`src/rtl/serial_to_word_inv_if.sv`:
```
// Handshake bundle between a bit-serial producer and serial_to_word_inv.
// The master modport is the producer/consumer side; slave is the assembler itself.
interface serial_to_word_inv_if #(
  parameter int unsigned WIDTH = 16,
  parameter int unsigned PTR_W = $clog2(WIDTH)
) ();
  logic             bit_in;
  logic             bit_valid;
  logic             bit_ready;
  logic             flush;
  logic [WIDTH-1:0] word_out;
  logic             word_valid;
  logic             word_ready;
  logic [PTR_W-1:0] fill_cnt;

  modport master (
    output bit_in, bit_valid, flush, word_ready,
    input  bit_ready, word_out, word_valid, fill_cnt
  );

  modport slave (
    input  bit_in, bit_valid, flush, word_ready,
    output bit_ready, word_out, word_valid, fill_cnt
  );
endinterface

```
`src/rtl/serial_to_word_inv.sv`:
```
// Bit-serial word assembler with inverted write select: bit n of the stream lands at
// word[WIDTH-1-n], so the first bit becomes the MSB. Completed words leave via valid/ready.
module serial_to_word_inv #(
  parameter int unsigned WIDTH = 16,
  parameter int unsigned PTR_W = $clog2(WIDTH)
) (
  input  logic                 i_clk,
  input  logic                 i_rst,
  serial_to_word_inv_if.slave  io_bus
);

  typedef enum logic [1:0] {StIdle, StFill, StFull} state_e;

  state_e           r_state, w_state_nxt;
  logic [PTR_W-1:0] r_ptr, w_ptr_nxt;
  logic [WIDTH-1:0] r_word, w_word_nxt;
  logic             w_bit_ready;
  logic             w_accept;
  logic             w_last;
  logic [PTR_W-1:0] w_idx;

  assign w_bit_ready = !io_bus.flush && ((r_state != StFull) || io_bus.word_ready);
  assign w_accept    = io_bus.bit_valid && w_bit_ready;
  assign w_last      = (r_ptr == PTR_W'(WIDTH - 1));
  // WIDTH is a power of two, so ~ptr == WIDTH-1-ptr.
  assign w_idx       = ~r_ptr;

  always_ff @(posedge i_clk or posedge i_rst) begin
    if (i_rst) begin
      r_state <= StIdle;
      r_ptr   <= '0;
      r_word  <= '0;
    end else begin
      r_state <= w_state_nxt;
      r_ptr   <= w_ptr_nxt;
      r_word  <= w_word_nxt;
    end
  end

  always_comb begin
    w_state_nxt = r_state;
    w_ptr_nxt   = r_ptr;
    w_word_nxt  = r_word;
    unique case (r_state)
      StIdle: begin
        if (w_accept) begin
          w_state_nxt = StFill;
          w_ptr_nxt   = PTR_W'(1);
          w_word_nxt  = {io_bus.bit_in, {(WIDTH-1){1'b0}}};
        end
      end
      StFill: begin
        if (io_bus.flush) begin
          w_state_nxt = StIdle;
          w_ptr_nxt   = '0;
        end else if (w_accept) begin
          w_word_nxt[w_idx] = io_bus.bit_in;
          // Pointer wraps to 0 on the last bit, which is also the FULL fill count.
          w_ptr_nxt         = r_ptr + 1'b1;
          if (w_last) w_state_nxt = StFull;
        end
      end
      StFull: begin
        if (io_bus.word_ready) begin
          if (w_accept) begin
            w_state_nxt = StFill;
            w_ptr_nxt   = PTR_W'(1);
            w_word_nxt  = {io_bus.bit_in, {(WIDTH-1){1'b0}}};
          end else begin
            w_state_nxt = StIdle;
          end
        end
      end
      default: w_state_nxt = StIdle;
    endcase
  end

  always_comb begin
    io_bus.bit_ready  = w_bit_ready;
    io_bus.word_out   = r_word;
    io_bus.word_valid = (r_state == StFull);
    io_bus.fill_cnt   = r_ptr;
  end

endmodule

```
`src/flat_wrapper.sv`:
```
// flat-port wrapper written by rule: the top's interface ports become plain ports
module serial_to_word_inv_flat 
#(
  parameter int unsigned WIDTH = 16,
  parameter int unsigned PTR_W = $clog2(WIDTH)
)
  (i_clk, i_rst, io_bus_bit_in, io_bus_bit_valid, io_bus_flush, io_bus_word_ready, io_bus_bit_ready, io_bus_word_out, io_bus_word_valid, io_bus_fill_cnt);
  serial_to_word_inv_if #(.WIDTH(WIDTH), .PTR_W(PTR_W)) io_bus_i ();
  input  logic i_clk;
  input  logic i_rst;
  input wire logic [$bits(io_bus_i.bit_in)-1:0] io_bus_bit_in;
  input wire logic [$bits(io_bus_i.bit_valid)-1:0] io_bus_bit_valid;
  input wire logic [$bits(io_bus_i.flush)-1:0] io_bus_flush;
  input wire logic [$bits(io_bus_i.word_ready)-1:0] io_bus_word_ready;
  output wire logic [$bits(io_bus_i.bit_ready)-1:0] io_bus_bit_ready;
  output wire logic [$bits(io_bus_i.word_out)-1:0] io_bus_word_out;
  output wire logic [$bits(io_bus_i.word_valid)-1:0] io_bus_word_valid;
  output wire logic [$bits(io_bus_i.fill_cnt)-1:0] io_bus_fill_cnt;
  assign io_bus_i.bit_in = io_bus_bit_in;
  assign io_bus_i.bit_valid = io_bus_bit_valid;
  assign io_bus_i.flush = io_bus_flush;
  assign io_bus_i.word_ready = io_bus_word_ready;
  assign io_bus_bit_ready = io_bus_i.bit_ready;
  assign io_bus_word_out = io_bus_i.word_out;
  assign io_bus_word_valid = io_bus_i.word_valid;
  assign io_bus_fill_cnt = io_bus_i.fill_cnt;
  serial_to_word_inv #(.WIDTH(WIDTH), .PTR_W(PTR_W)) u_core (.i_clk(i_clk), .i_rst(i_rst), .io_bus(io_bus_i));
endmodule
```
`config.mk`:
```
export PLATFORM = ihp-sg13g2
export DESIGN_NAME = serial_to_word_inv_flat
export DESIGN_NICKNAME = d
export VERILOG_FILES = /design/src/rtl/serial_to_word_inv_if.sv /design/src/rtl/serial_to_word_inv.sv /design/src/flat_wrapper.sv
export SDC_FILE = /design/constraint.sdc
export NUM_CORES = 1
export LEC_CHECK = 0
export BUFFER_PORTS_ARGS = -buffer_cell sg13g2_buf_2
export CORE_MARGIN = 24
export CORE_UTILIZATION = 35
export DETAILED_ROUTE_END_ITERATION = 7
export GPL_ROUTABILITY_DRIVEN = 1
export GPL_TIMING_DRIVEN = 0
export HOLD_SLACK_MARGIN = 0.03
export SLEW_MARGIN = 10
export SYNTH_ARGS = -nofsm -noshare
export SYNTH_HDL_FRONTEND = slang
export SYNTH_SLANG_ARGS = --single-unit
```
`constraint.sdc`:
```
create_clock -name i_clk -period 1.9 [get_ports i_clk]
set_clock_uncertainty 0.05 [all_clocks]
set_input_delay 0 -clock i_clk [delete_from_list [all_inputs] [get_ports i_clk]]
set_output_delay 0 -clock i_clk [all_outputs]
set_load 0.01 [all_outputs]
```
`ihp-sg13g2_excerpts/config.mk`:
```
# Some lines of ihp-sg13g2/config.mk
# The design's config.mk overrides what is set with ?=.
export DONT_USE_CELLS += \
sg13g2_lgcp_1 \
sg13g2_sighold \
sg13g2_slgcp_1 \
sg13g2_dfrbp_2
export IO_PLACER_V ?= Metal2
export IO_PLACER_H ?= Metal3
export MIN_ROUTING_LAYER    ?= Metal2
export MAX_ROUTING_LAYER    ?= Metal5
```
`ihp-sg13g2_excerpts/tech.lef`:
```
# Some lines of ihp-sg13g2/lef/sg13g2_tech.lef
LAYER Metal1
  TYPE ROUTING ;
  DIRECTION HORIZONTAL ;
  PITCH 0.42 ;
  WIDTH 0.16 ;
END Metal1
LAYER Metal2
  TYPE ROUTING ;
  DIRECTION VERTICAL ;
  PITCH 0.48 ;
  WIDTH 0.20 ;
END Metal2
LAYER Metal3
  TYPE ROUTING ;
  DIRECTION HORIZONTAL ;
  PITCH 0.42 ;
  WIDTH 0.20 ;
END Metal3
LAYER Metal4
  TYPE ROUTING ;
  DIRECTION VERTICAL ;
  PITCH 0.48 ;
  WIDTH 0.20 ;
END Metal4
LAYER Metal5
  TYPE ROUTING ;
  DIRECTION HORIZONTAL ;
  PITCH 0.42 ;
  WIDTH 0.20 ;
END Metal5
# Some lines of ihp-sg13g2/lef/sg13g2_stdcell.lef
SITE CoreSite
  CLASS CORE ;
  SIZE 0.48 BY 3.78 ;
END CoreSite
```
`ihp-sg13g2_excerpts/setRC.tcl`:
```
# Some lines of ihp-sg13g2/setRC.tcl
# Resistance in kohm and capacitance in pF, per um of wire. Final timing uses extracted values instead.
set_layer_rc -layer Metal2 -resistance 2.53519E-03 -capacitance 1.69121E-04
set_layer_rc -layer Metal3 -resistance 1.54329E-03 -capacitance 1.82832E-04
set_layer_rc -layer Metal4 -resistance 6.31424E-04 -capacitance 1.66454E-04
set_layer_rc -layer Metal5 -resistance 6.84051E-04 -capacitance 8.57431E-05
set_wire_rc -signal -resistance 2.07259E-03 -capacitance 1.73072E-04
set_wire_rc -clock -resistance 2.48603E-03 -capacitance 1.44812E-04
```
`ihp-sg13g2_excerpts/cells.lib`:
```
/* Parts of the Liberty data used for synthesis and timing (excerpt, values as in the source). It
   holds, for a selection of cell families, the type with the most instances after synthesis of the
   first run. It also covers part of the worst setup path after layout of the first run. Delay
   tables are given for some arcs of that path, cut to the rows and columns near its slews and
   loads. Where several tables fit an arc's edges, the slowest sets its delay; tables that set no
   delay on this path are left out. The other tables are samples, cut to their first index points.
   Everything else is left out. */
/* ihp-sg13g2/lib/sg13g2_stdcell_typ_1p20V_25C.lib */
library (sg13g2_stdcell_typ_1p20V_25C) {
  delay_model : table_lookup;
  capacitive_load_unit (1,pf);
  leakage_power_unit : "1pW";
  time_unit : "1ns";
  voltage_unit : "1V";
  nom_temperature : 25;
  nom_voltage : 1.2;
  operating_conditions (sg13g2_stdcell_typ_1p20V_25C) {
    process : 1;
    temperature : 25;
    voltage : 1.2;
  }
  power_lut_template (POWER_7x7ds1) {
    variable_1 : input_transition_time;
    variable_2 : total_output_net_capacitance;
  }
  lu_table_template (TIMING_DELAY_7x7ds1) {
    variable_1 : input_net_transition;
    variable_2 : total_output_net_capacitance;
  }
  power_lut_template (passive_POWER_7x1ds1) {
    variable_1 : input_transition_time;
  }
  cell (sg13g2_buf_1) {
    area : 7.2576;
    pin (X) {
      direction : "output";
      function : "A";
      max_capacitance : 0.3;
      timing () {
        related_pin : "A";
        timing_sense : positive_unate;
        timing_type : combinational;
        cell_rise (TIMING_DELAY_7x7ds1) {
          index_1 ("0.0186, 0.0966, 0.174");
          index_2 ("0.0234, 0.039");
          values ( \
            "0.115315, 0.158891", \
            "0.149228, 0.192875", \
            "0.170779, 0.214343" \
          );
        }
      }
    }
    pin (A) {
      direction : "input";
      capacitance : 0.00226339;
    }
  }
  cell (sg13g2_buf_16) {
    area : 45.36;
    pin (X) {
      direction : "output";
      function : "A";
      max_capacitance : 4.8;
      timing () {
        related_pin : "A";
        timing_sense : positive_unate;
        timing_type : combinational;
        cell_fall (TIMING_DELAY_7x7ds1) {
          index_1 ("0.0186, 0.0966");
          index_2 ("0.001, 0.3744, 0.624");
          values ( \
            "0.0631229, 0.12956, 0.165312", \
            "0.100157, 0.167888, 0.203552" \
          );
        }
      }
    }
    pin (A) {
      direction : "input";
      capacitance : 0.0170499;
    }
  }
  cell (sg13g2_dfrbpq_1) {
    area : 48.9888;
    cell_leakage_power : 510.516;
    pin (Q) {
      direction : "output";
      function : "IQ";
      max_capacitance : 0.3;
    }
    pin (CLK) {
      direction : "input";
      capacitance : 0.00276968;
      internal_power () {
        rise_power (passive_POWER_7x1ds1) {
          index_1 ("0.0186, 0.0966");
          values ( \
            "0.0110468, 0.0106605" \
          );
        }
      }
    }
    pin (D) {
      direction : "input";
      capacitance : 0.00141962;
    }
    pin (RESET_B) {
      direction : "input";
      capacitance : 0.00508666;
    }
    ff (IQ,IQN) {
      clear : "RESET_B'";
      clocked_on : "CLK";
      next_state : "D";
    }
  }
  cell (sg13g2_mux2_1) {
    area : 18.144;
    pin (X) {
      direction : "output";
      function : "(!S*A0)+(S*A1)";
      max_capacitance : 0.3;
      timing () {
        related_pin : "S";
        timing_sense : negative_unate;
        timing_type : combinational;
        when : "(A0 * !A1)";
        cell_fall (TIMING_DELAY_7x7ds1) {
          index_1 ("0.0966, 0.174");
          index_2 ("0.001, 0.0234, 0.039");
          values ( \
            "0.171992, 0.237997, 0.274246", \
            "0.193266, 0.259153, 0.295551" \
          );
        }
      }
    }
    pin (A0) {
      direction : "input";
      capacitance : 0.00278055;
    }
    pin (A1) {
      direction : "input";
      capacitance : 0.00288461;
    }
    pin (S) {
      direction : "input";
      capacitance : 0.00505031;
    }
  }
  cell (sg13g2_nand2_1) {
    area : 7.2576;
    cell_leakage_power : 81.2456;
    pin (Y) {
      direction : "output";
      function : "!(A*B)";
      max_capacitance : 0.3;
    }
    pin (A) {
      direction : "input";
      capacitance : 0.00288593;
    }
    pin (B) {
      direction : "input";
      capacitance : 0.00297812;
    }
  }
  cell (sg13g2_nand3b_1) {
    area : 12.7008;
    pin (Y) {
      direction : "output";
      function : "!(!A_N*B*C)";
      max_capacitance : 0.3;
      timing () {
        related_pin : "B";
        timing_sense : negative_unate;
        timing_type : combinational;
        cell_fall (TIMING_DELAY_7x7ds1) {
          index_1 ("0.0966, 0.174");
          index_2 ("0.001, 0.0234");
          values ( \
            "0.0810279, 0.225939", \
            "0.0980159, 0.25704" \
          );
        }
      }
    }
    pin (A_N) {
      direction : "input";
      capacitance : 0.00222256;
    }
    pin (B) {
      direction : "input";
      capacitance : 0.00297309;
    }
    pin (C) {
      direction : "input";
      capacitance : 0.00298984;
    }
  }
  cell (sg13g2_nor2b_2) {
    area : 12.7008;
    pin (Y) {
      direction : "output";
      function : "!(A+!B_N)";
      max_capacitance : 0.6;
      timing () {
        related_pin : "A";
        timing_sense : negative_unate;
        timing_type : combinational;
        cell_rise (TIMING_DELAY_7x7ds1) {
          index_1 ("0.0186, 0.0966, 0.174");
          index_2 ("0.001, 0.0468");
          values ( \
            "0.0307219, 0.166918", \
            "0.0513053, 0.202243", \
            "0.0617032, 0.235822" \
          );
        }
      }
    }
    pin (A) {
      direction : "input";
      capacitance : 0.00567165;
    }
    pin (B_N) {
      direction : "input";
      capacitance : 0.00268047;
    }
  }
  cell (sg13g2_o21ai_1) {
    area : 9.072;
    cell_leakage_power : 126.64;
    pin (Y) {
      direction : "output";
      function : "!((A1+A2)*B1)";
      max_capacitance : 0.3;
      timing () {
        related_pin : "A2";
        timing_sense : negative_unate;
        timing_type : combinational;
        cell_rise (TIMING_DELAY_7x7ds1) {
          index_1 ("0.174, 0.3294");
          index_2 ("0.001, 0.0234");
          values ( \
            "0.108542, 0.286795", \
            "0.138326, 0.351492" \
          );
        }
      }
      internal_power () {
        related_pin : "B1";
        rise_power (POWER_7x7ds1) {
          index_1 ("0.0186, 0.0966, 0.174");
          index_2 ("0.001, 0.0234, 0.039");
          values ( \
            "0.00172614, 0.00224959, 0.00224182", \
            "0.00156982, 0.00200902, 0.00204874", \
            "0.00172095, 0.00186158, 0.00200056" \
          );
        }
      }
    }
    pin (A1) {
      direction : "input";
      capacitance : 0.00337155;
    }
    pin (A2) {
      direction : "input";
      capacitance : 0.0033406;
    }
    pin (B1) {
      direction : "input";
      capacitance : 0.00320963;
    }
  }
}
```
== Use of the excerpt's cells after synthesis of the first run ==
Cells by type
  o21ai_1: count 23, total area 208.7 um^2
  dfrbpq_1: count 22, total area 1077.8 um^2
  nand2_1: count 19, total area 137.9 um^2
  nand3b_1: count 3, total area 38.1 um^2
  buf_1: count 3, total area 21.8 um^2
  buf_16: count 1, total area 45.4 um^2
  mux2_1: count 1, total area 18.1 um^2
  nor2b_2: count 1, total area 12.7 um^2
  types not in the excerpt (21): count 70, total area 676.7 um^2
  total: count 143, total area 2237.1 um^2

== Slew, load and delay along the final worst setup path of the first run ==
Loads are pin plus wire capacitance. Wire resistance can move a delay away from a plain table lookup.
Launch
  path kind: input-to-reg
  input arrival: 0.0000 ns
Arcs
  dlygate4sd3_1: arc A -> X, edge in and out fall -> fall, input wire delay 0.0000 ns, input transition 0.0001 ns, fanout 1, load 0.0196 pF, arc delay 0.4132 ns, arrival at the output 0.4132 ns
  buf_16: arc A -> X, edge in and out fall -> fall, input wire delay 0.0003 ns, input transition 0.0904 ns, fanout 2, load 0.0103 pF, arc delay 0.0989 ns, arrival at the output 0.5124 ns
  buf_1: arc A -> X, edge in and out fall -> fall, input wire delay 0.0001 ns, input transition 0.0205 ns, fanout 8, load 0.0400 pF, arc delay 0.1456 ns, arrival at the output 0.6582 ns
  nor2b_2: arc A -> Y, edge in and out fall -> rise, input wire delay 0.0003 ns, input transition 0.1285 ns, fanout 1, load 0.0033 pF, arc delay 0.0637 ns, arrival at the output 0.7223 ns
  buf_2: arc A -> X, edge in and out rise -> rise, input wire delay 0.0000 ns, input transition 0.0514 ns, fanout 3, load 0.0169 pF, arc delay 0.0962 ns, arrival at the output 0.8185 ns
  buf_1: arc A -> X, edge in and out rise -> rise, input wire delay 0.0002 ns, input transition 0.0455 ns, fanout 8, load 0.0328 pF, arc delay 0.1531 ns, arrival at the output 0.9718 ns
  nand3b_1: arc B -> Y, edge in and out rise -> fall, input wire delay 0.0002 ns, input transition 0.1391 ns, fanout 4, load 0.0211 pF, arc delay 0.2273 ns, arrival at the output 1.1993 ns
  o21ai_1: arc A2 -> Y, edge in and out fall -> rise, input wire delay 0.0001 ns, input transition 0.2054 ns, fanout 1, load 0.0080 pF, arc delay 0.1723 ns, arrival at the output 1.3717 ns
  mux2_1: arc S -> X, edge in and out rise -> fall, input wire delay 0.0001 ns, input transition 0.1348 ns, fanout 1, load 0.0030 pF, arc delay 0.1883 ns, arrival at the output 1.5600 ns
At the end point
  arrival: 1.5600 ns
  data required time: 1.9317 ns
  setup slack: 0.3717 ns

==> results.txt, run 1 <==
Total track usage: 4.39%
First-pass GRT wire length: 7970 um
Register area share after synthesis: 48.2%
Worst vdd ir: 2.90 mV
Drc violations: 0
Die ar.: 16,400 um2
Share of cells above drive strength 1: 22.3%
Worst R2R Start: u_core.io_bus.fill_cnt[1]
Tcrit/Tclk final: 80.4%
Syn avg cell area: 15.6 um2
Status: finished, final reports clean
Commonest non-fill, non-tap cell in the layout: buf_2
Area occupied by multi-input gates: 1010 um2
Ys Warns: 1
Clk slew on worst S/H paths: 50 ps
Crit-path max FO: 8
Grt peak-use layer: Metal2
Fillers: 392
Critical path type: in -> reg
Max-slew headroom: 85.1%
GP Congestion: 0.481
Final cell count without fillers: 193
Metal4 Use GR: 0.0576%
Maximum clock rate: 654 MHz
Nature of the critical path endpoint: flop
Worst slew pin tran: 375 ps
CTS tree: built
Initial DRC Count: 60
Via count: 1,217
Die width: 128 um
Total grt overflow: 0
Worst r2r path cells: 5
DP Cell Count: 181
TNS Setup: 0 ps
Antenna cells: 0
Count of final setup violators: 0
I/O pins: 28
Total CTS buffers: 5
Seq. cell area: 1080 um2
Max-fanout violation count: 0
P_leak: 215 nW
Final WL: 4970 um
Crit path time final: 1530 ps
Initial antenna violation count: 0
Syn Inst Count: 143
Post-synthesis cell area: 2240 um2
Grt Metal3 use: 7.03%
Max-cap violations: 0
Design Power: 0.00100 W
Root Buffer: buf_4
Metal2 Usage GRT: 10.9%
Syn-to-layout area delta: 21.8%
Power density over cell area: 368 nW/um2
# clock sinks: 22
Syn Nets: 149
Register bit count reported by yosys: 22
Wire per inst: 25.8 um
Most frequent cells in the layout: 30 x buf_2, 23 x o21ai_1, 22 x dfrbpq_1
Worst min path class: in -> async
Core outline area: 6020 um2
Vias in the first global route: 1,250
Post-DP HPWL: 3910 um
First-pass detailed-route iteration total: 4
Net count, final: 199
Placement Rows: 20
RR Endpoint: u_core.r_state[0]
RSZ-0062 raised after global routing: false
Clock Path Buffers: 2
Tap cells: 0
Die height: 128 um
Worst EP required: 1930 ps
Max Slew Vio Count: 0
PortBufs: 26
Starting Density: 37.1%
Post-route ant nets: 0
Nature of the critical path startpoint: primary input
Reg2reg setup slack: 550 ps
Htree depth: 2
Final Hold Fails: 0
Largest net degree at the start of global routing: 9
Worst path arrival time: 1560 ps
Clock network latency to the later pin of the worst-skew pair: 190 ps
Vias per inst: 6.31
Post-synth cell types: 29
cell families after synthesis:
| group | synth area share, % |
|---|---|
| AOI/OAI and AO/OA | 11.7 |
| DFF | 48.2 |
| muxes | 1.70 |
| and+or+nand+nor | 32.0 |
| buffers and inverters | 6.49 |
flip-flops by register name, indices dropped and copies added (netlist names):
register,count
u_core.io_bus.fill_cnt,4
u_core.io_bus.word_out,16
u_core.r_state,2
routing by layer:
metal	wire length [um]	up-vias
Metal5	0	-
Metal4	121	0
Metal3	2240	35
Metal2	2610	563
Metal1	-	619
worst max-delay path by stage:
stage / start / endpoint / slack [ps] / cells past startpoint
3_5_place_dp: u_core.io_bus.fill_cnt[2] / u_core.io_bus.word_out[2] / 630 / 6
4_1_cts: io_bus_flush / u_core.io_bus.word_out[15] / 400 / 9
5_1_grt: io_bus_flush / u_core.io_bus.word_out[15] / 260 / 9
2_1_floorplan: u_core.io_bus.fill_cnt[3] / u_core.io_bus.word_out[15] / 890 / 4
3_3_place_gp: u_core.io_bus.fill_cnt[3] / u_core.io_bus.word_out[15] / 720 / 4
6_report: io_bus_flush / u_core.io_bus.word_out[15] / 370 / 9
cell usage after synthesis (all sizes together):
library cell,instances,share of area (%)
a21o,1,0.57
a221oi,2,1.3
a22oi,1,0.48
and2,2,0.81
and3,1,0.57
and4,1,0.65
buf,9,5.3
dfrbpq,22,48
inv,5,1.2
mux2,2,1.7
nand2,19,6.2
nand2b,5,2.5
nand3,11,4.5
nand3b,3,1.7
nand4,9,4.4
nor2,12,4.1
nor2b,7,3.0
nor3,3,1.2
nor4,2,0.97
o21ai,23,9.3
or2,2,0.81
or3,1,0.65
power by group:
| group | switching (W) | total [W] | internal, W |
|---|---|---|---|
| Combinational | 0.0000769 | 0.000135 | 0.0000584 |
| Sequential | 0.00000996 | 0.000663 | 0.000653 |
| Clock | 0.000104 | 0.000204 | 0.000100 |
| Total | 0.000191 | 0.00100 | 0.000811 |
critical path, stage by stage:
cell and delay, ps:
dlygate4sd3_1 410, buf_16 100, buf_1 150, nor2b_2 60, buf_2 100, buf_1 150, nand3b_1 230, o21ai_1 170
mux2_1 190
repair_timing:
| item | CTS | global route |
|---|---|---|
| hold buffers | 5 | 0 |
| resized for setup | 0 | 0 |
| endpoints found under the hold margin | 5 | 0 |
| setup buffers | 0 | 0 |
per-stage QoR:
step / area (um2) / utilization, % / hold WS [ps] / setup slack [ps]
floorplan: 2240 / - / 49.9 / 889
finish: 2730 / 45.2 / 69.3 / 372
CTS: 2730 / 45.2 / 71.6 / 398
global route: 2730 / 45.2 / 73.1 / 265
detailed placement: 2560 / 42.5 / 191 / 627
global placement: 2470 / 41.1 / 101 / 725
layout make-up:
cell class	count	area share, %
Buffer	9	4.33
Inverter	5	0.999
Timing Repair Buffer	43	14.8
Sequential cell	22	39.5
Clock inverter	2	0.399
Multi-Input combinational cell	107	37.2
Clock buffer	5	2.66
Note: power is estimated with default switching activity, not from simulation.
==> run 2, diff against run 1 <==
==> constraint.sdc (replaced) <==
create_clock -name i_clk -period 1.35 [get_ports i_clk]
set_clock_uncertainty 0.05 [all_clocks]
set_input_delay 0 -clock i_clk [delete_from_list [all_inputs] [get_ports i_clk]]
set_output_delay 0 -clock i_clk [all_outputs]
set_load 0.01 [all_outputs]
==> run 2 against run 1 <==
Combinational power increased by 44%. Die area did not move. Via count shrank 1.1%. Non-clock buffer count rose by 1. Register-to-register slack worse by 490 ps. Cell count grew 0.52%. Clock-buffer cell count did not move. Routed wire length is 2.9% higher. Setup slack got worse by 310 ps. Clock power grew 42%. Critical path depth down 4. Largest cell class unchanged. First-iteration DRC count down 1.7%.
==> results.txt, run 2 (same netlist as run 1, synthesis figures left out) <==
Switching Fraction: 19.2%
Drc violations: 0
Wire per inst: 26.4 um
CTS tree: built
Vias per inst: 6.21
Int Power: 0.00114 W
Final WL: 5120 um
P_leak: 215 nW
Clock Path Buffers: 2
Status: finished, final reports clean
Combinational share of power: 13.7%
Critical-path top delay cell: dlygate4sd3_1
Post-route design area: 2750 um2
Design Power: 0.00142 W
Vias in the first global route: 1,246
Net count, final: 200
Core outline area: 6020 um2
Max Slew Vio Count: 0
Post-route ant nets: 0
Count of final setup violators: 0
Die width: 128 um
First-pass detailed-route iteration total: 4
Worst EP required: 1380 ps
Die ar.: 16,400 um2
Placed Area: 2560 um2
Die height: 128 um
Max FFs per register: 16
Nature of the critical path endpoint: flop
Share of cells above drive strength 1: 25.8%
Worst path arrival time: 1320 ps
Sw Pwr: 0.000273 W
First-pass GRT wire length: 7970 um
Placement Rows: 20
Final Hold Fails: 0
Total grt overflow: 0
Antenna cells: 0
Clock power share: 20.5%
Post-DP HPWL: 3910 um
Clk slew on worst S/H paths: 50 ps
Total CTS buffers: 5
Commonest non-fill, non-tap cell in the layout: buf_2
Worst vdd ir: 4.63 mV
TNS Setup: 0 ps
Max-fanout violation count: 0
Crit path time final: 1290 ps
Most frequent cells in the layout: 34 x buf_2, 23 x o21ai_1, 21 x dfrbpq_1
Final core occ: 45.7%
Nature of the critical path startpoint: flop
Critical path type: reg -> reg
GP Congestion: 0.481
Crit-path max FO: 8
CP cell instances: buf_1, buf_4, and4_2, a221oi_1, dlygate4sd3_1
Tcrit/Tclk final: 95.7%
Tap cells: 0
Maximum clock rate: 774 MHz
Htree depth: 2
Total track usage: 4.40%
Initial antenna violation count: 0
Worst slew pin tran: 379 ps
Final cell count without fillers: 194
Sequential share of power: 65.8%
Reg2reg setup slack: 60 ps
DP Cell Count: 181
Initial DRC Count: 59
Slowest stage delay, CP: 410 ps
Clock network latency to the later pin of the worst-skew pair: 190 ps
Max-cap violations: 0
# clock sinks: 22
Worst min path class: in -> async
Root Buffer: buf_4
Max-slew headroom: 84.9%
Power density over cell area: 516 nW/um2
I/O pins: 28
PortBufs: 26
Largest net degree at the start of global routing: 9
Starting Density: 37.1%
Via count: 1,204
RSZ-0062 raised after global routing: false
Syn-to-layout area delta: 23.0%
-- run 2: per-stage QoR --
| step | worst slack, ps | hold WS [ps] |
|---|---|---|
| final | 58.3 | 75.5 |
| after global routing | 3.78 | 72.8 |
| after CTS | 4.15 | 66.8 |
| after detailed placement | 77.5 | 191 |
| after global placement | 175 | 101 |
| after floorplan | 339 | 49.9 |
-- run 2: worst max-delay path: cells and delay by family, from the launching register on --
| kind | cells | cell delay (ps) |
|---|---|---|
| AOI/OAI and AO/OA | 1 | 80 |
| buffers and inverters | 3 | 630 |
| DFF | 1 | 200 |
| and+or+nand+nor | 1 | 220 |
-- run 2: power groups by stage --
stage          clock network [W]  registers (W)  logic (W)
2_1_floorplan                  0       0.000947   0.000104
3_3_place_gp                   0       0.000944   0.000166
3_5_place_dp                   0       0.000944   0.000180
4_1_cts                 0.000294       0.000933   0.000190
5_1_grt                 0.000324       0.000934   0.000212
6_report                0.000290       0.000934   0.000194
-- run 2: area by class of cell --
type                       count  area, um2
multi-input combinational    107       1020
timing repair buffer          44        426
clock inverter                 2       10.9
buffer                         9        118
fill                         388       3270
sequential                    22       1080
inverter                       5       27.2
clock buffer                   5       72.6
-- run 2: final timing paths --
| kind | startpoint | depth (start not counted) | endpoint |
|---|---|---|---|
| max | u_core.io_bus.fill_cnt[1] | 5 | u_core.r_state[0] |
| min | i_rst | 3 | u_core.r_state[1] |
| max reg2reg | u_core.io_bus.fill_cnt[1] | 5 | u_core.r_state[0] |
| min reg2reg | u_core.io_bus.word_out[11] | 2 | u_core.io_bus.word_out[11] |
| max in group asynchronous | i_rst | 4 | u_core.io_bus.fill_cnt[3] |
| min in group i_clk | io_bus_flush | 3 | u_core.io_bus.fill_cnt[0] |
-- run 2: per-layer routing --
layer	track usage, %	routed length [um]
Metal5	0	0
Metal4	0.0576	108
Metal3	7.03	2290
Metal2	11.0	2720
-- run 2: repair_timing --
action,4_1_cts,5_1_grt
hold endpoints to repair,5,0
resized for setup,0,7
endpoints found under the setup margin,0,11
hold buffers,5,0
setup buffers,0,1
==> run 3, diff against run 2 <==
--- a/config.mk
+++ b/config.mk
@@ -7,7 +7,7 @@
 export LEC_CHECK = 0
 export BUFFER_PORTS_ARGS = -buffer_cell sg13g2_buf_2
 export CORE_MARGIN = 24
-export CORE_UTILIZATION = 35
+export CORE_UTILIZATION = 40
 export DETAILED_ROUTE_END_ITERATION = 7
 export GPL_ROUTABILITY_DRIVEN = 1
 export GPL_TIMING_DRIVEN = 0
==> run 3 against run 2 <==
Register-to-register slack about the same. Global-route usage increased by 0.36 points. Utilization increased by 4.9 points. Die area decreased by 7.9%. Clock-buffer cell count unchanged. Cell count decreased by 1.5%. Combinational power decreased by 4%. Routed wire length increased by 0.18%. Power decreased by 1.5%. Critical path type unchanged.
==> results.txt, run 3 (same netlist as run 1, synthesis figures left out) <==
Drc violations: 0
Antenna cells: 0
Clk slew on worst S/H paths: 40 ps
Worst Setup SP: u_core.io_bus.fill_cnt[1]
Post-route ant nets: 0
Min Hold Slack: 38.8 ps
Vias in the first global route: 1,234
Final Hold Fails: 0
Sw Pwr: 0.000257 W
Fillers: 347
Syn-to-layout area delta: 20.8%
CTS tree: built
Max-fanout violation count: 0
Total CTS buffers: 5
Maximum clock rate: 771 MHz
Nature of the critical path startpoint: flop
Nature of the critical path endpoint: flop
Critical-path top delay cell: dlygate4sd3_1
Final WL: 5130 um
Wire per inst: 26.8 um
Root Buffer: buf_4
Max-slew headroom: 86.7%
First-pass GRT wire length: 8140 um
Status: finished, final reports clean
Worst R2R Start: u_core.io_bus.fill_cnt[1]
Clock Path Buffers: 2
Slowest stage delay, CP: 400 ps
Design Power: 0.00140 W
Int Power: 0.00114 W
Vias per inst: 6.30
Worst path arrival time: 1320 ps
Die ar.: 15,100 um2
Crit-path max FO: 8
Worst hold start: io_bus_bit_valid
Post-DP HPWL: 4010 um
Tcrit/Tclk final: 96.0%
Critical path type: reg -> reg
Initial antenna violation count: 0
Most frequent cells in the layout: 33 x buf_2, 23 x o21ai_1, 21 x dfrbpq_1
Core outline area: 5340 um2
Htree depth: 2
Share of cells above drive strength 1: 25.1%
Count of final setup violators: 0
Combinational share of power: 13.3%
Worst slew pin tran: 333 ps
GP Congestion: 0.473
P_leak: 173 nW
# clock sinks: 22
Switching Fraction: 18.4%
Largest net degree at the start of global routing: 9
Commonest non-fill, non-tap cell in the layout: buf_2
Worst EP required: 1380 ps
Worst min path class: in -> reg
Power density over cell area: 517 nW/um2
PortBufs: 26
Max Slew Vio Count: 0
I/O pins: 28
Final core occ: 50.6%
TNS Setup: 0 ps
First-pass detailed-route iteration total: 4
Initial DRC Count: 114
Max-cap violations: 0
Placement Rows: 19
Die width: 123 um
Worst vdd ir: 4.83 mV
Net count, final: 197
Tap cells: 0
Starting Density: 41.9%
Total grt overflow: 0
Crit path time final: 1300 ps
Max FFs per register: 16
Clock network latency to the later pin of the worst-skew pair: 190 ps
Die height: 123 um
Sequential share of power: 66.9%
Total track usage: 4.76%
CP cell instances: buf_1, buf_2, and4_2, a221oi_1, dlygate4sd3_1
Via count: 1,204
Clock power share: 19.8%
RSZ-0062 raised after global routing: false
## run 3: final cells by class
class                      instances  area [um2]  share of cell area [%]
sequential                        22        1080                    40.0
multi-input combinational        107        1020                    37.6
timing repair buffer              41         377                    14.0
buffer                             9         118                    4.37
clock buffer                       5        72.6                    2.69
inverter                           5        27.2                    1.01
clock inverter                     2        10.9                   0.403
## run 3: timing repair
item | CTS | global route
hold buffers | 3 | 0
hold endpoints to repair | 4 | 0
setup buffers | 0 | 1
endpoints found under the setup margin | 0 | 8
resized for setup | 0 | 4
## run 3: metal layers
| metal | GRT usage (%) | vias up | wire, um |
|---|---|---|---|
| Metal2 | 12.7 | 553 | 2800 |
| Metal3 | 6.91 | 36 | 2160 |
| Metal5 | 0 | - | 1 |
| Metal1 | - | 613 | - |
| Metal4 | 0.0901 | 2 | 164 |
## run 3: worst paths after layout
path	end	slack, ps	cells after the start
setup / recovery	u_core.r_state[0]	50	5
hold / removal	u_core.io_bus.fill_cnt[0]	40	3
setup reg to reg	u_core.r_state[0]	50	5
hold reg to reg	u_core.io_bus.word_out[1]	250	2
max in group asynchronous	u_core.io_bus.word_out[10]	710	4
min in group asynchronous	u_core.io_bus.word_out[14]	230	3
## run 3: critical path: cells and delay by family, from the launching register on
kind / cells / cell delay (ps)
AOI/OAI and AO/OA: 1 / 80
buffers and inverters: 3 / 620
DFF: 1 / 200
and+or+nand+nor: 1 / 220
## run 3: power by group through the flow
stage	clock network (W)	logic (W)	registers [W]
6_report	0.000276	0.000186	0.000934
5_1_grt	0.000317	0.000208	0.000935
4_1_cts	0.000285	0.000187	0.000934
3_5_place_dp	0	0.000181	0.000945
3_3_place_gp	0	0.000166	0.000944
2_1_floorplan	0	0.000104	0.000947
## run 3: stage by stage
step | cell area [um2] | std cells | worst slack [ps]
floorplan | 2240 | 143 | 339
global placement | 2470 | 169 | 166
detailed placement | 2550 | 180 | 90.5
CTS | 2690 | 190 | 11.9
global route | 2700 | 191 | 10.5
finish | 2700 | 191 | 53.6
